### src/rtl/axi4lite_pkg.sv
// Shared AXI4-Lite definitions used by the register-file slave and its matching master.
// Response codes, strobe-width helper and the read-channel state encoding.
package axi4lite_pkg;

    localparam logic [1:0] RESP_OKAY   = 2'b00;
    localparam logic [1:0] RESP_SLVERR = 2'b10;

    localparam int AXI_DATA_WIDTH = 32;

    function automatic int strb_width(input int data_width);
        return data_width / 8;
    endfunction

    typedef enum logic {
        R_IDLE = 1'b0,
        R_DATA = 1'b1
    } r_state_e;

endpackage

### src/rtl/axi4lite_regfile_slave.sv
// AXI4-Lite slave exposing NUM_REGS byte-strobed registers with independent AW/W/AR channels,
// SLVERR on unimplemented words, flat register export and per-register write pulses.
module axi4lite_regfile_slave
    import axi4lite_pkg::*;
#(
    parameter int                    ADDR_WIDTH = 4,
    parameter int                    DATA_WIDTH = AXI_DATA_WIDTH,
    parameter int                    NUM_REGS   = 4,
    parameter logic [DATA_WIDTH-1:0] RESET_VAL  = '0,
    localparam int                   STRB_W     = strb_width(DATA_WIDTH)
) (
    input  logic                           s_axi_aclk,
    input  logic                           s_axi_aresetn,
    input  logic [ADDR_WIDTH-1:0]          s_axi_awaddr,
    input  logic                           s_axi_awvalid,
    output logic                           s_axi_awready,
    input  logic [DATA_WIDTH-1:0]          s_axi_wdata,
    input  logic [STRB_W-1:0]              s_axi_wstrb,
    input  logic                           s_axi_wvalid,
    output logic                           s_axi_wready,
    output logic [1:0]                     s_axi_bresp,
    output logic                           s_axi_bvalid,
    input  logic                           s_axi_bready,
    input  logic [ADDR_WIDTH-1:0]          s_axi_araddr,
    input  logic                           s_axi_arvalid,
    output logic                           s_axi_arready,
    output logic [DATA_WIDTH-1:0]          s_axi_rdata,
    output logic [1:0]                     s_axi_rresp,
    output logic                           s_axi_rvalid,
    input  logic                           s_axi_rready,
    output logic [NUM_REGS*DATA_WIDTH-1:0] reg_q,
    output logic [NUM_REGS-1:0]            reg_wr_pulse
);

    localparam int IDX_W = ADDR_WIDTH - 2;

    // Byte-offset bits never take part in decode.
    logic unused_addr_lsbs;
    assign unused_addr_lsbs = ^{s_axi_awaddr[1:0], s_axi_araddr[1:0]};

    // ------------------------------------------------------------------
    // Write channel holding registers and response
    // ------------------------------------------------------------------
    logic                  ready_en_reg;
    logic                  aw_full_reg;
    logic                  w_full_reg;
    logic [IDX_W-1:0]      aw_idx_reg;
    logic [DATA_WIDTH-1:0] w_data_reg;
    logic [STRB_W-1:0]     w_strb_reg;
    logic                  bvalid_reg;
    logic [1:0]            bresp_reg;
    logic [NUM_REGS-1:0]   wr_pulse_reg;

    logic                  aw_hs;
    logic                  w_hs;
    logic                  commit;
    logic                  aw_in_range;
    logic [NUM_REGS-1:0]   wr_en;

    assign s_axi_awready = ready_en_reg & ~aw_full_reg;
    assign s_axi_wready  = ready_en_reg & ~w_full_reg;
    assign aw_hs         = s_axi_awvalid & s_axi_awready;
    assign w_hs          = s_axi_wvalid & s_axi_wready;
    assign commit        = aw_full_reg & w_full_reg & ~bvalid_reg;
    assign aw_in_range   = 32'(aw_idx_reg) < 32'(NUM_REGS);

    always_ff @(posedge s_axi_aclk) begin
        if (!s_axi_aresetn) begin
            ready_en_reg <= 1'b0;
            aw_full_reg  <= 1'b0;
            w_full_reg   <= 1'b0;
            aw_idx_reg   <= '0;
            w_data_reg   <= '0;
            w_strb_reg   <= '0;
            bvalid_reg   <= 1'b0;
            bresp_reg    <= RESP_OKAY;
            wr_pulse_reg <= '0;
        end else begin
            ready_en_reg <= 1'b1;
            wr_pulse_reg <= wr_en;

            if (aw_hs) begin
                aw_full_reg <= 1'b1;
                aw_idx_reg  <= s_axi_awaddr[ADDR_WIDTH-1:2];
            end
            if (w_hs) begin
                w_full_reg <= 1'b1;
                w_data_reg <= s_axi_wdata;
                w_strb_reg <= s_axi_wstrb;
            end

            if (s_axi_bready && bvalid_reg) begin
                bvalid_reg <= 1'b0;
            end

            // Commit is gated by !bvalid, so it never collides with the B clear above.
            if (commit) begin
                bvalid_reg  <= 1'b1;
                bresp_reg   <= aw_in_range ? RESP_OKAY : RESP_SLVERR;
                aw_full_reg <= 1'b0;
                w_full_reg  <= 1'b0;
            end
        end
    end

    assign s_axi_bvalid = bvalid_reg;
    assign s_axi_bresp  = bresp_reg;
    assign reg_wr_pulse = wr_pulse_reg;

    // ------------------------------------------------------------------
    // Register storage with per-byte merge
    // ------------------------------------------------------------------
    genvar gi;
    generate
        for (gi = 0; gi < NUM_REGS; gi++) begin : g_reg
            logic [DATA_WIDTH-1:0] word_reg;

            assign wr_en[gi] = commit & aw_in_range & (32'(aw_idx_reg) == 32'(gi));

            always_ff @(posedge s_axi_aclk) begin
                if (!s_axi_aresetn) begin
                    word_reg <= RESET_VAL;
                end else if (wr_en[gi]) begin
                    for (int b = 0; b < STRB_W; b++) begin
                        if (w_strb_reg[b]) begin
                            word_reg[b*8 +: 8] <= w_data_reg[b*8 +: 8];
                        end
                    end
                end
            end

            assign reg_q[gi*DATA_WIDTH +: DATA_WIDTH] = word_reg;
        end
    endgenerate

    // ------------------------------------------------------------------
    // Read channel
    // ------------------------------------------------------------------
    r_state_e              r_state_reg;
    logic                  arready_reg;
    logic                  rvalid_reg;
    logic [DATA_WIDTH-1:0] rdata_reg;
    logic [1:0]            rresp_reg;

    logic [IDX_W-1:0]      ar_idx;
    logic                  ar_in_range;
    logic [DATA_WIDTH-1:0] rd_word;

    assign ar_idx      = s_axi_araddr[ADDR_WIDTH-1:2];
    assign ar_in_range = 32'(ar_idx) < 32'(NUM_REGS);

    // Reads the flops as they stand, so a same-cycle write is not yet visible.
    always_comb begin
        rd_word = '0;
        for (int i = 0; i < NUM_REGS; i++) begin
            if (32'(ar_idx) == 32'(i)) begin
                rd_word = reg_q[i*DATA_WIDTH +: DATA_WIDTH];
            end
        end
    end

    always_ff @(posedge s_axi_aclk) begin
        if (!s_axi_aresetn) begin
            r_state_reg <= R_IDLE;
            arready_reg <= 1'b0;
            rvalid_reg  <= 1'b0;
            rdata_reg   <= '0;
            rresp_reg   <= RESP_OKAY;
        end else begin
            case (r_state_reg)
                R_IDLE: begin
                    arready_reg <= 1'b1;
                    if (arready_reg && s_axi_arvalid) begin
                        rdata_reg   <= ar_in_range ? rd_word : '0;
                        rresp_reg   <= ar_in_range ? RESP_OKAY : RESP_SLVERR;
                        rvalid_reg  <= 1'b1;
                        arready_reg <= 1'b0;
                        r_state_reg <= R_DATA;
                    end
                end
                R_DATA: begin
                    if (s_axi_rready) begin
                        rvalid_reg  <= 1'b0;
                        arready_reg <= 1'b1;
                        r_state_reg <= R_IDLE;
                    end
                end
                default: begin
                    r_state_reg <= R_IDLE;
                end
            endcase
        end
    end

    assign s_axi_arready = arready_reg;
    assign s_axi_rvalid  = rvalid_reg;
    assign s_axi_rdata   = rdata_reg;
    assign s_axi_rresp   = rresp_reg;

endmodule

### config.mk
export PLATFORM = asap7
export DESIGN_NAME = axi4lite_regfile_slave
export DESIGN_NICKNAME = d
export VERILOG_FILES = /design/src/rtl/axi4lite_pkg.sv /design/src/rtl/axi4lite_regfile_slave.sv
export SDC_FILE = /design/constraint.sdc
export NUM_CORES = 1
export LEC_CHECK = 0
export BUFFER_PORTS_ARGS = -buffer_cell BUFx2_ASAP7_75t_R
export CORE_MARGIN = 1.5
export CORE_UTILIZATION = 56
export CORNER = TC
export DETAILED_ROUTE_END_ITERATION = 16
export MAX_ROUTING_LAYER = M5
export PLACE_DENSITY_LB_ADDON = 0.2
export REMOVE_ABC_BUFFERS = 1
export SETUP_SLACK_MARGIN = 2.0
export SYNTH_ARGS = -nofsm -noshare
export SYNTH_HDL_FRONTEND = slang
export SYNTH_SLANG_ARGS = --single-unit
### constraint.sdc
# times in ps, capacitances in fF
create_clock -name s_axi_aclk -period 300 [get_ports s_axi_aclk]
set_input_delay 30 -clock s_axi_aclk [delete_from_list [all_inputs] [get_ports s_axi_aclk]]
set_output_delay 30 -clock s_axi_aclk [all_outputs]
set_load 2 [all_outputs]
-- Word-level counts from Yosys, hierarchy flattened
Cells that the tools add are included.
- reductions and logical operators: 24
- multiplexer cells: 16
- bitwise operators: 15
- eq/ne operators: 8
- operator list (kind ; number):
    $mux W32 ; 4
    $reduce_and A2 Y1 ; 18
    $and A1 B1 Y1 ; 10
    $mux W1 ; 9
    $eq A2 B2 Y1 const B ; 4
    $pmux W1 S2 ; 3
    $not A1 Y1 ; 5
    $eq A2 B1 Y1 const B ; 2
    $logic_not A2 Y1 ; 2
    $ne A2 B2 Y1 const B ; 2
    $logic_and A1 B1 Y1 ; 2
    $reduce_bool A2 Y1 ; 1
    $reduce_or A2 Y1 ; 1
- output and inout bits: 173
- word-level logic and storage cells: 91
- bits of input ports: 51
- register bits: 209

-- Longest topological paths before layout
Gate-level depths: netlist of run 1.
- word-level depth: 5
- mapped depth: 7
- gate-level depth less buffers: 4

-- Least setup slack after synthesis of run 1
OpenSTA, ideal clock, no wires.
- path kind: flip-flop to flip-flop
- from: reg aw_full_reg
- to: reg g_reg[1].word_reg[21]
- library setup time: 20.1 ps
- path slack: 41.7 ps
- cell stages (with the launch flop): 7
- buffers on the path: 2
- data required time: 279.9 ps
- arrival time: 238.2 ps
- period minus slack after synthesis: 258.3 ps
- path through: DFFHQNx1 OR2x2 OR5x1 BUFx3 BUFx4f NAND2x1 OA211x2
- cells in the longest elaborated chain, start to end: 4
- ends and longest elaborated chain (element ; RTL line ; RTL):
    start: declaration ; axi4lite_regfile_slave.sv:45 ; logic aw_full_reg;
    start signal: assignment ; axi4lite_regfile_slave.sv:70 ; aw_full_reg <= 1'b0;
    start signal: assignment ; axi4lite_regfile_slave.sv:83 ; aw_full_reg <= 1'b1;
    start signal: assignment ; axi4lite_regfile_slave.sv:100 ; aw_full_reg <= 1'b0;
    $and A1 B1 Y1 (2 in series) ; axi4lite_regfile_slave.sv:64 ; assign commit = aw_full_reg & w_full_reg & ~bvalid_reg;
    $and A1 B1 Y1 ; axi4lite_regfile_slave.sv:118 ; assign wr_en[gi] = commit & aw_in_range & (32'(aw_idx_reg) == 32'(gi));
    $reduce_and A2 Y1 (no source line) ; -- ;
    end signal: indexed assignment ; axi4lite_regfile_slave.sv:126 ; word_reg[b*8 +: 8] <= w_data_reg[b*8 +: 8];
    end: declaration ; axi4lite_regfile_slave.sv:116 ; logic [DATA_WIDTH-1:0] word_reg;
Every way passes these cells.
A chain may end at the register's enable or synchronous reset.

-- Worst setup path after layout of run 1
- from: reg w_full_reg
- to: reg g_reg[3].word_reg[17]
- cells in the longest elaborated chain, start to end: 4
- ends and longest elaborated chain (element ; RTL line ; RTL):
    start: declaration ; axi4lite_regfile_slave.sv:46 ; logic w_full_reg;
    start signal: assignment ; axi4lite_regfile_slave.sv:71 ; w_full_reg <= 1'b0;
    start signal: assignment ; axi4lite_regfile_slave.sv:87 ; w_full_reg <= 1'b1;
    start signal: assignment ; axi4lite_regfile_slave.sv:101 ; w_full_reg <= 1'b0;
    $and A1 B1 Y1 (2 in series) ; axi4lite_regfile_slave.sv:64 ;
    $and A1 B1 Y1 ; axi4lite_regfile_slave.sv:118 ;
    $reduce_and A2 Y1 (no source line) ; -- ;
    end signal: indexed assignment ; axi4lite_regfile_slave.sv:126 ;
    end: declaration ; axi4lite_regfile_slave.sv:116 ;
Every way passes these cells.

==> results of run 1 <==
metal layers:
| layer | vias up | GRT usage | routed length, um |
|---|---|---|---|
| M7 | - | - | 0 |
| M6 | 0 | - | 0 |
| M5 | 0 | 0.03079 | 167 |
| M4 | 156 | 0.02808 | 372 |
| M3 | 768 | 0.2310 | 1575 |
| M2 | 5576 | 0.2589 | 1222 |
| M1 | 4093 | - | - |
cell families after synthesis:
family,count (synthesis)
AO/OA/AOI/OAI,294
buffers and inverters,283
AND/OR/NAND/NOR,246
flip-flops,209
other,1
worst register-to-register path, stage delays in order, from the launching register on:
cell and delay [ps]:
DFFHQNx1 70, OR4x1 75, OR3x1 39, BUFx3 32, NAND2x1 26, OA211x2 28
layout make-up:
type,instances,area (um2)
clock buffer,40,5.555
clock inverter,1,0.07290
fill,1207,68.93
inverter,200,8.777
multi-input combinational,540,57.14
sequential,209,60.94
tap,112,3.266
tie,4,0.1750
timing repair buffer,377,28.65
Yosys cell counts:
library cell	instances
OR3x1	19
NOR2x1	4
OR5x1	5
AND3x1	7
OAI22x1	25
BUFx2	56
BUFx12f	2
AOI21x1	1
OA21x2	54
INVx1	199
AO221x1	25
OR4x1	5
NAND2x1	192
OR2x2	5
BUFx6f	8
DFFHQNx1	209
AO21x1	2
OA211x2	187
AND2x2	4
INVx3	1
AND5x1	3
AND5x2	2
BUFx3	12
TIELOx1	1
BUFx4f	5
stage by stage:
stage | hold WS [ps] | util | power [uW] | TNS (ps) | cells
global placement | 65.65 | 0.6420 | 1057 | 0 | 1318
CTS | 0.04912 | 0.7042 | 1685 | 0 | 1481
floorplan | 19.39 | - | 998.0 | -3842 | 953
global route | 3.093 | 0.7048 | 1721 | 0 | 1483
detailed placement | 65.91 | 0.6420 | 1058 | 0 | 1318
finish | 6.388 | 0.7048 | 1683 | 0 | 1483
where the power goes:
group / total (uW) / leakage, uW / internal [uW] / switching, uW
Combinational: 187 / 0.112 / 91.6 / 95.5
Clock: 621 / 0.00722 / 336 / 284
Sequential: 875 / 0.0461 / 858 / 17.1
worst max-delay path by stage:
stage                                  start                                 end  slack (ps)  cells after the start
CTS                  w_full_reg$_SDFFE_PP0P_  g_reg[3].word_reg[17]$_SDFFE_PN0P_          21                      5
finish               w_full_reg$_SDFFE_PP0P_  g_reg[3].word_reg[17]$_SDFFE_PN0P_          15                      5
detailed placement  aw_full_reg$_SDFFE_PP0P_   g_reg[3].word_reg[6]$_SDFFE_PN0P_          19                      4
floorplan            w_full_reg$_SDFFE_PP0P_          w_data_reg[0]$_SDFFE_PN0P_        -105                      3
global route        aw_full_reg$_SDFFE_PP0P_  g_reg[3].word_reg[24]$_SDFFE_PN0P_          10                      5
global placement    aw_full_reg$_SDFFE_PP0P_   g_reg[3].word_reg[1]$_SDFFE_PN0P_          21                      4
timing repair:
action,4_1_cts,5_1_grt
setup endpoints to repair,0,0
gates resized for setup,0,0
setup buffers,0,0
hold buffers,122,2
endpoints found under the hold margin,44,2
==> impl_metrics.tcl, run 1 <==
set metrics [dict create \
    slew_headroom 0.6367 \
    num_rows 56 \
    synthesis.area_um2 134.3 \
    setup.worst_path.start_class "register" \
    status "finished clean" \
    syn_to_final_growth_pct 22.54 \
    first_iter_violations 250 \
    yosys.area.top_type "DFFHQNx1" \
    path_cells "OR4x1 > OR3x1 > BUFx3 > NAND2x1 > OA211x2" \
    synth_compound_area_frac 0.2599 \
    via_per_inst 7.143 \
    finalCritPeriodShare 0.9496 \
    clkTransAtPathRegs_ps 16 \
    clk_root_buffer_cell "BUFx4" \
    antennaDiodeCount 0 \
    crit_arrival_ps 365 \
    grt_pass1_wl_mm 5.071 \
    most-common-layout-cells "BUFx2, DFFHQNx1, INVx1" \
    synth_cells 1033 \
    die_w_um 18.49 \
    die_area_um2 341.7 \
    cp.required_ps 380 \
    gp_congestion 0.5865 \
    routed_wl_mm 3.336 \
    detailed_place_hpwl_mm 2.181 \
    globalRoute.totalOverflow 0 \
    path_delay_family "simple AND/OR/NAND/NOR gates" \
    pin_count 224 \
    post-place-ws_ps 19.49 \
    nNetsFinal 1408 \
    dpl_cell_area_um2 149.9 \
    tightest_slew_ps 116.2 \
    reg2reg_depth 5 \
    drt-wirelength-per-cell_um 2.249 \
    critPathMaxStageDelay_ps 74 \
    period_minus_slack_ps 284.9 \
    worst-path-buf-inv 1 \
    clock_path_buffers 3 \
    leakagePower_uw 0.1650 \
    largest_reg_flops 128 \
    cp_slowest_cell "OR4x1" \
    route.detailed.drc 0 \
    finalWorstSetupSlack_ps 15.11 \
    synth-simple-area-share 0.1655 \
    synth.distinct_cells 25 \
    crit_fanout 16 \
    reg2reg_slack_ps 15 \
    yosysWarnings 1 \
    setup_viol 0 \
    endpoint_kind "register" \
    cts-htree-levels 1 \
    final_cell_area_um2 164.6 \
    firstDrtPassIters 7 \
    clk_latency_ps 97 \
    cts_tree "built" \
    finalHoldViolCount 0 \
    hp-start "s_axi_bready" \
    initial_core_util 0.5752 \
    finClkSkew_ps 8.255 \
    yosys.area.top_type_share 0.4538 \
    worstSetupPathType "reg -> reg" \
    synthAdderAreaFrac 0 \
    grt_pass1_vias 9881 \
    hold_end "s_axi_bvalid$_SDFFE_PN0P_" \
    hp-class "in -> reg" \
    rsz0062_at_grt "false" \
    synthXorXnorAreaFrac 0 \
    synth_seq_cells 209 \
    irDropWorstVdd_mv 4.594 \
    grt_use_total 0.1470 \
    portBuffers 215 \
    layout_commonest_cell "BUFx2" \
    yosysSeqAreaShare 0.4538 \
    syn_area_per_cell_um2 0.1300 \
    fmax_ghz 3.510 \
    min_path_cells 5 \
    r2r_start "w_full_reg$_SDFFE_PP0P_" \
    vias 10590 \
    slew_viol_final 0 \
    cts_buffers 25 \
    drive_gt1_frac 0.4894 \
    fp.dieH_um 18.49 \
    clock-sinks 209 \
    timing.rr.end "g_reg[3].word_reg[17]$_SDFFE_PN0P_" \
    maxCapViolCount 0 \
    grt_max_degree 56 \
    core_area_um2 233.5 \
    ant_nets 0 \
    synth_comb_area_leader "compound AO/OA/AOI/OAI gates" \
    synth.top_cells.by_area "DFFHQNx1, OA211x2, NAND2x1, INVx1, OA21x2" \
    power.density_mw_per_mm2 10230 \
]
(Power assumes the default switching activity.)
==> run 2: changes to the inputs <==
- PLACE_DENSITY: unset -> 0.84
- PLACE_DENSITY_LB_ADDON: 0.2 -> unset
==> impl_metrics.tcl, run 2 (same netlist as run 1, synthesis figures left out) <==
set metrics [dict create \
    cts_buffers 25 \
    leakagePower_uw 0.1645 \
    firstDrtPassIters 4 \
    power.density_mw_per_mm2 10540 \
    clock-sinks 209 \
    nNetsFinal 1402 \
    finalWorstSetupSlack_ps 16.53 \
    setup_viol 0 \
    dpl_cell_area_um2 149.2 \
    largest_reg_flops 128 \
    initial_core_util 0.5752 \
    grt_max_degree 45 \
    syn_to_final_growth_pct 22.54 \
    endpoint_kind "register" \
    die_w_um 18.49 \
    cp.required_ps 377 \
    routed_wl_mm 3.305 \
    clk_latency_ps 95 \
    hp-class "in -> reg" \
    slew_headroom 0.6086 \
    path_cells "OR4x1 > OR3x1 > BUFx3 > NAND2x1 > OA211x2" \
    clk_root_buffer_cell "BUFx4" \
    finalHoldViolCount 0 \
    period_minus_slack_ps 283.5 \
    clkTransAtPathRegs_ps 16 \
    drive_gt1_frac 0.4890 \
    grt_pass1_vias 9875 \
    vias 10760 \
    cts-htree-levels 1 \
    portBuffers 215 \
    core_area_um2 233.5 \
    route.detailed.drc 0 \
    grt_pass1_wl_mm 5.035 \
    antennaDiodeCount 0 \
    grt_use_total 0.1450 \
    clock_path_buffers 3 \
    tightest_slew_ps 125.2 \
    post-place-ws_ps 7.876 \
    cts_tree "built" \
    pin_count 224 \
    gp_congestion 0.5968 \
    drt-wirelength-per-cell_um 2.233 \
    first_iter_violations 358 \
    worstSetupPathType "reg -> reg" \
    finalCritPeriodShare 0.9449 \
    cp_slowest_cell "OR4x1" \
    rsz0062_at_grt "false" \
    detailed_place_hpwl_mm 2.127 \
    most-common-layout-cells "BUFx2, DFFHQNx1, INVx1" \
    setup.worst_path.start_class "register" \
    irDropWorstVdd_mv 4.588 \
    layout_commonest_cell "BUFx2" \
    crit_fanout 16 \
    globalRoute.totalOverflow 0 \
    finClkSkew_ps 8.102 \
    fp.dieH_um 18.49 \
    status "finished clean" \
    critPathMaxStageDelay_ps 74 \
    die_area_um2 341.7 \
    crit_arrival_ps 361 \
    fmax_ghz 3.528 \
    slew_viol_final 0 \
    num_rows 56 \
    final_cell_area_um2 164.6 \
    maxCapViolCount 0 \
    ant_nets 0 \
    via_per_inst 7.270 \
]
[run 2: path summary, 6_finish.rpt]
| path | startpoint | end | slack, ps | cells past startpoint |
|---|---|---|---|---|
| min reg2reg | s_axi_rvalid$_SDFFE_PN0P_ | s_axi_rvalid$_SDFFE_PN0P_ | 73 | 2 |
| max | aw_full_reg$_SDFFE_PP0P_ | g_reg[3].word_reg[27]$_SDFFE_PN0P_ | 17 | 5 |
| min | s_axi_awvalid | aw_full_reg$_SDFFE_PP0P_ | 8 | 5 |
| max reg2reg | aw_full_reg$_SDFFE_PP0P_ | g_reg[3].word_reg[27]$_SDFFE_PN0P_ | 17 | 5 |
[run 2: area by class of cell]
type,count,area [um2]
Tie cell,4,0.1750
Multi-Input combinational cell,540,57.15
Fill cell,1121,68.93
Timing Repair Buffer,371,27.94
Inverter,200,8.777
Tap cell,112,3.266
Sequential cell,209,60.94
Clock buffer,44,6.328
[run 2: metrics by stage]
step	TNS [ps]	instances	util	power (uW)	hold WS (ps)
2_1_floorplan	-3842	953	-	998.0	19.39
3_3_place_gp	0	1312	0.6389	1053	65.70
3_5_place_dp	0	1312	0.6389	1054	65.85
4_1_cts	0	1463	0.6994	1730	0.01593
5_1_grt	0	1480	0.7048	1771	3.323
6_report	0	1480	0.7048	1735	7.774
[run 2: timing repair]
action,in CTS,in global routing
hold buffers,107,17
gates resized for setup,0,1
endpoints found under the setup margin,0,7
hold endpoints to repair,44,17
setup buffers,0,0
[run 2: worst max-delay path, delay by kind of cell (launching register included)]
| family | cells | cell delay, ps |
|---|---|---|
| AO/OA/AOI/OAI | 1 | 28 |
| flip-flops | 1 | 69 |
| buffers and inverters | 1 | 33 |
| AND/OR/NAND/NOR | 3 | 131 |
[run 2: where the power goes]
part / leakage [uW] / internal (uW) / switching [uW] / total, uW
logic: 0.110 / 88.9 / 94.7 / 184
registers: 0.0461 / 858 / 16.6 / 874
clock network: 0.00827 / 386 / 291 / 677
total: 0.164 / 1330 / 403 / 1740
[run 2: metal layers]
layer  vias to the layer above  routed length (um)  global-route usage  share of wire
M7                           -                   0                   -              0
M6                           0                   0                   -              0
M5                           0                 147             0.03091          0.044
M4                         149                 392             0.02865           0.12
M3                         812                1520              0.2165           0.46
M2                        5715                1244              0.2678           0.38
M1                        4084                   -                   -              -
==> run 3: changes to the inputs <==
- ABC_AREA: unset -> 1
- CORE_UTILIZATION: 56 -> 57
==> impl_metrics.tcl, run 3 <==
set metrics [dict create \
    drt-wirelength-per-cell_um 2.400 \
    synth.distinct_cells 30 \
    nNetsFinal 1538 \
    via_per_inst 7.439 \
    cp_common_cell "NAND3x1" \
    crit_arrival_ps 359 \
    seq_area_um2 61.00 \
    power.density_mw_per_mm2 9225 \
    globalRoute.totalOverflow 0 \
    synthAdderAreaFrac 0 \
    num_rows 62 \
    async_flop_share 0 \
    fmax_ghz 3.667 \
    drive_gt1_frac 0.3830 \
    largest_reg_flops 128 \
    report.power.total_uw 1759 \
    grt_max_degree 44 \
    die_area_um2 397.3 \
    cp.required_ps 387 \
    rsz0062_at_grt "false" \
    final_cell_area_um2 190.7 \
    route.detailed.drc 0 \
    synth_commonest_cells "INVx1, DFFHQNx1, AOI21x1" \
    cts-htree-levels 1 \
    portBuffers 215 \
    clk_latency_ps 98 \
    yosysMostFrequentCell "INVx1" \
    slew_headroom 0.4104 \
    antennaDiodeCount 0 \
    multi_input_area_um2 80.82 \
    leakagePower_uw 0.1752 \
    setup.worst_path.start_class "register" \
    vias 12110 \
    synth-simple-area-share 0.1565 \
    synthesis.area_um2 163.4 \
    slew_viol_final 0 \
    maxCapViolCount 0 \
    first_iter_violations 209 \
    tightest_slew_ps 188.7 \
    syn_area_per_cell_um2 0.1380 \
    finClkSkew_ps 7.892 \
    endpoint_kind "register" \
    initial_core_util 0.5777 \
    critPathMaxStageDelay_ps 73 \
    yosysSeqAreaShare 0.3729 \
    synthFlopType "DFFHQNx1" \
    finalCritPeriodShare 0.9090 \
    clock-sinks 209 \
    yosys.area.top_type "DFFHQNx1" \
    synth_comb_area_leader "compound AO/OA/AOI/OAI gates" \
    cts_tree "built" \
    period_minus_slack_ps 272.7 \
    core_area_um2 282.9 \
    die_w_um 19.93 \
    path_delay_family "simple AND/OR/NAND/NOR gates" \
    grt_use_total 0.1523 \
    irDropWorstVdd_mv 3.644 \
    worst-path-buf-inv 1 \
    grt_pass1_wl_mm 5.896 \
    finalHoldViolCount 0 \
    syn_to_final_growth_pct 16.69 \
    hp-class "in -> reg" \
    clkTransAtPathRegs_ps 16 \
    most-common-layout-cells "BUFx2, INVx1, DFFHQNx1" \
    routed_wl_mm 3.908 \
    grt_pass1_vias 11150 \
    clock_path_buffers 3 \
    synthXorXnorAreaFrac 0 \
    dpl_cell_area_um2 177.0 \
    setup_viol 0 \
    n_fill_cell 1352 \
    detailed_place_hpwl_mm 2.575 \
    gp_congestion 0.5855 \
    synth_cells 1184 \
    yosys.area.top_type_share 0.3729 \
    layout_commonest_cell "BUFx2" \
    synth_seq_cells 209 \
    worstSetupPathType "reg -> reg" \
    fp.dieH_um 19.93 \
    firstDrtPassIters 5 \
    ant_nets 0 \
    yosysWarnings 1 \
    cp_slowest_cell "DFFHQNx1" \
    ctsResizeCount 0 \
    pin_count 224 \
    status "finished clean" \
    synth_compound_area_frac 0.3380 \
    cts.hold.buffers_added 95 \
    postCtsSetupBuffers 0 \
    crit_fanout 16 \
    cts_buffers 26 \
    synth.top_cells.by_area "DFFHQNx1, NAND3x1, AOI21x1, OAI21x1, OA21x2" \
    path_cells "NOR2x1 > NAND3x1 > NOR2x2 > BUFx3 > NAND3x1 > AOI21x1" \
    clk_root_buffer_cell "BUFx4" \
]
-- run 3: worst reg2reg max path, stage delays in order (launching register included) --
cell      delay (ps)
DFFHQNx1          73
NOR2x1            32
NAND3x1           35
NOR2x2            18
BUFx3             47
NAND3x1           45
AOI21x1           13
-- run 3: where the power goes --
part           switching [uW]  total, uW  leakage (uW)  internal [uW]
sequential               11.8        870        0.0463            858
clock                     292        639       0.00746            347
combinational             159        251         0.121           91.3
-- run 3: path summary, 6_finish.rpt --
path	start	end	slack (ps)	cells after the start
worst max-delay path	w_full_reg$_SDFFE_PP0P_	g_reg[0].word_reg[21]$_SDFFE_PN0P_	27	6
worst min-delay path	s_axi_wdata[29]	w_data_reg[29]$_SDFFE_PN0P_	5	5
worst max register to register	w_full_reg$_SDFFE_PP0P_	g_reg[0].word_reg[21]$_SDFFE_PN0P_	27	6
worst min register to register	g_reg[0].word_reg[2]$_SDFFE_PN0P_	g_reg[0].word_reg[2]$_SDFFE_PN0P_	65	3
-- run 3: final cells by class --
class	instances	area share
well taps	124	0.01896
inverters	217	0.05130
flip-flops and latches	209	0.3199
clock buffers	44	0.03035
clock inverters	1	0.001682
multi-input cells	655	0.4237
repair buffers	374	0.1532
tie cells	4	0.0009174
-- run 3: routing by layer --
| layer | wire length, um | share of wire | vias to the layer above | track usage |
|---|---|---|---|---|
| M1 | - | - | 4514 | - |
| M2 | 1325 | 0.34 | 6585 | 0.2553 |
| M3 | 1944 | 0.50 | 841 | 0.2526 |
| M4 | 464 | 0.12 | 170 | 0.03243 |
| M5 | 173 | 0.044 | 0 | 0.02478 |
| M6 | 0 | 0 | 0 | - |
| M7 | 0 | 0 | - | - |
-- run 3: cell families (layout without fill, tap and decap cells) --
group,count (synthesis),after routing
AOI/OAI and AO/OA,486,486
buffers and inverters,319,636
DFF,209,209
and+or+nand+nor,169,169
other,1,4
-- run 3: metrics by stage --
stage	hold slack [ps]	setup TNS (ps)	setup slack (ps)	utilization	cells
detailed placement	64.08	0	39.05	0.6254	1478
floorplan	19.39	-86910	-554.3	-	1085
global route	0.09903	0	20.09	0.6741	1628
finish	5.469	0	27.29	0.6741	1628
CTS	0.6286	0	30.82	0.6715	1618
global placement	63.15	0	43.61	0.6254	1478
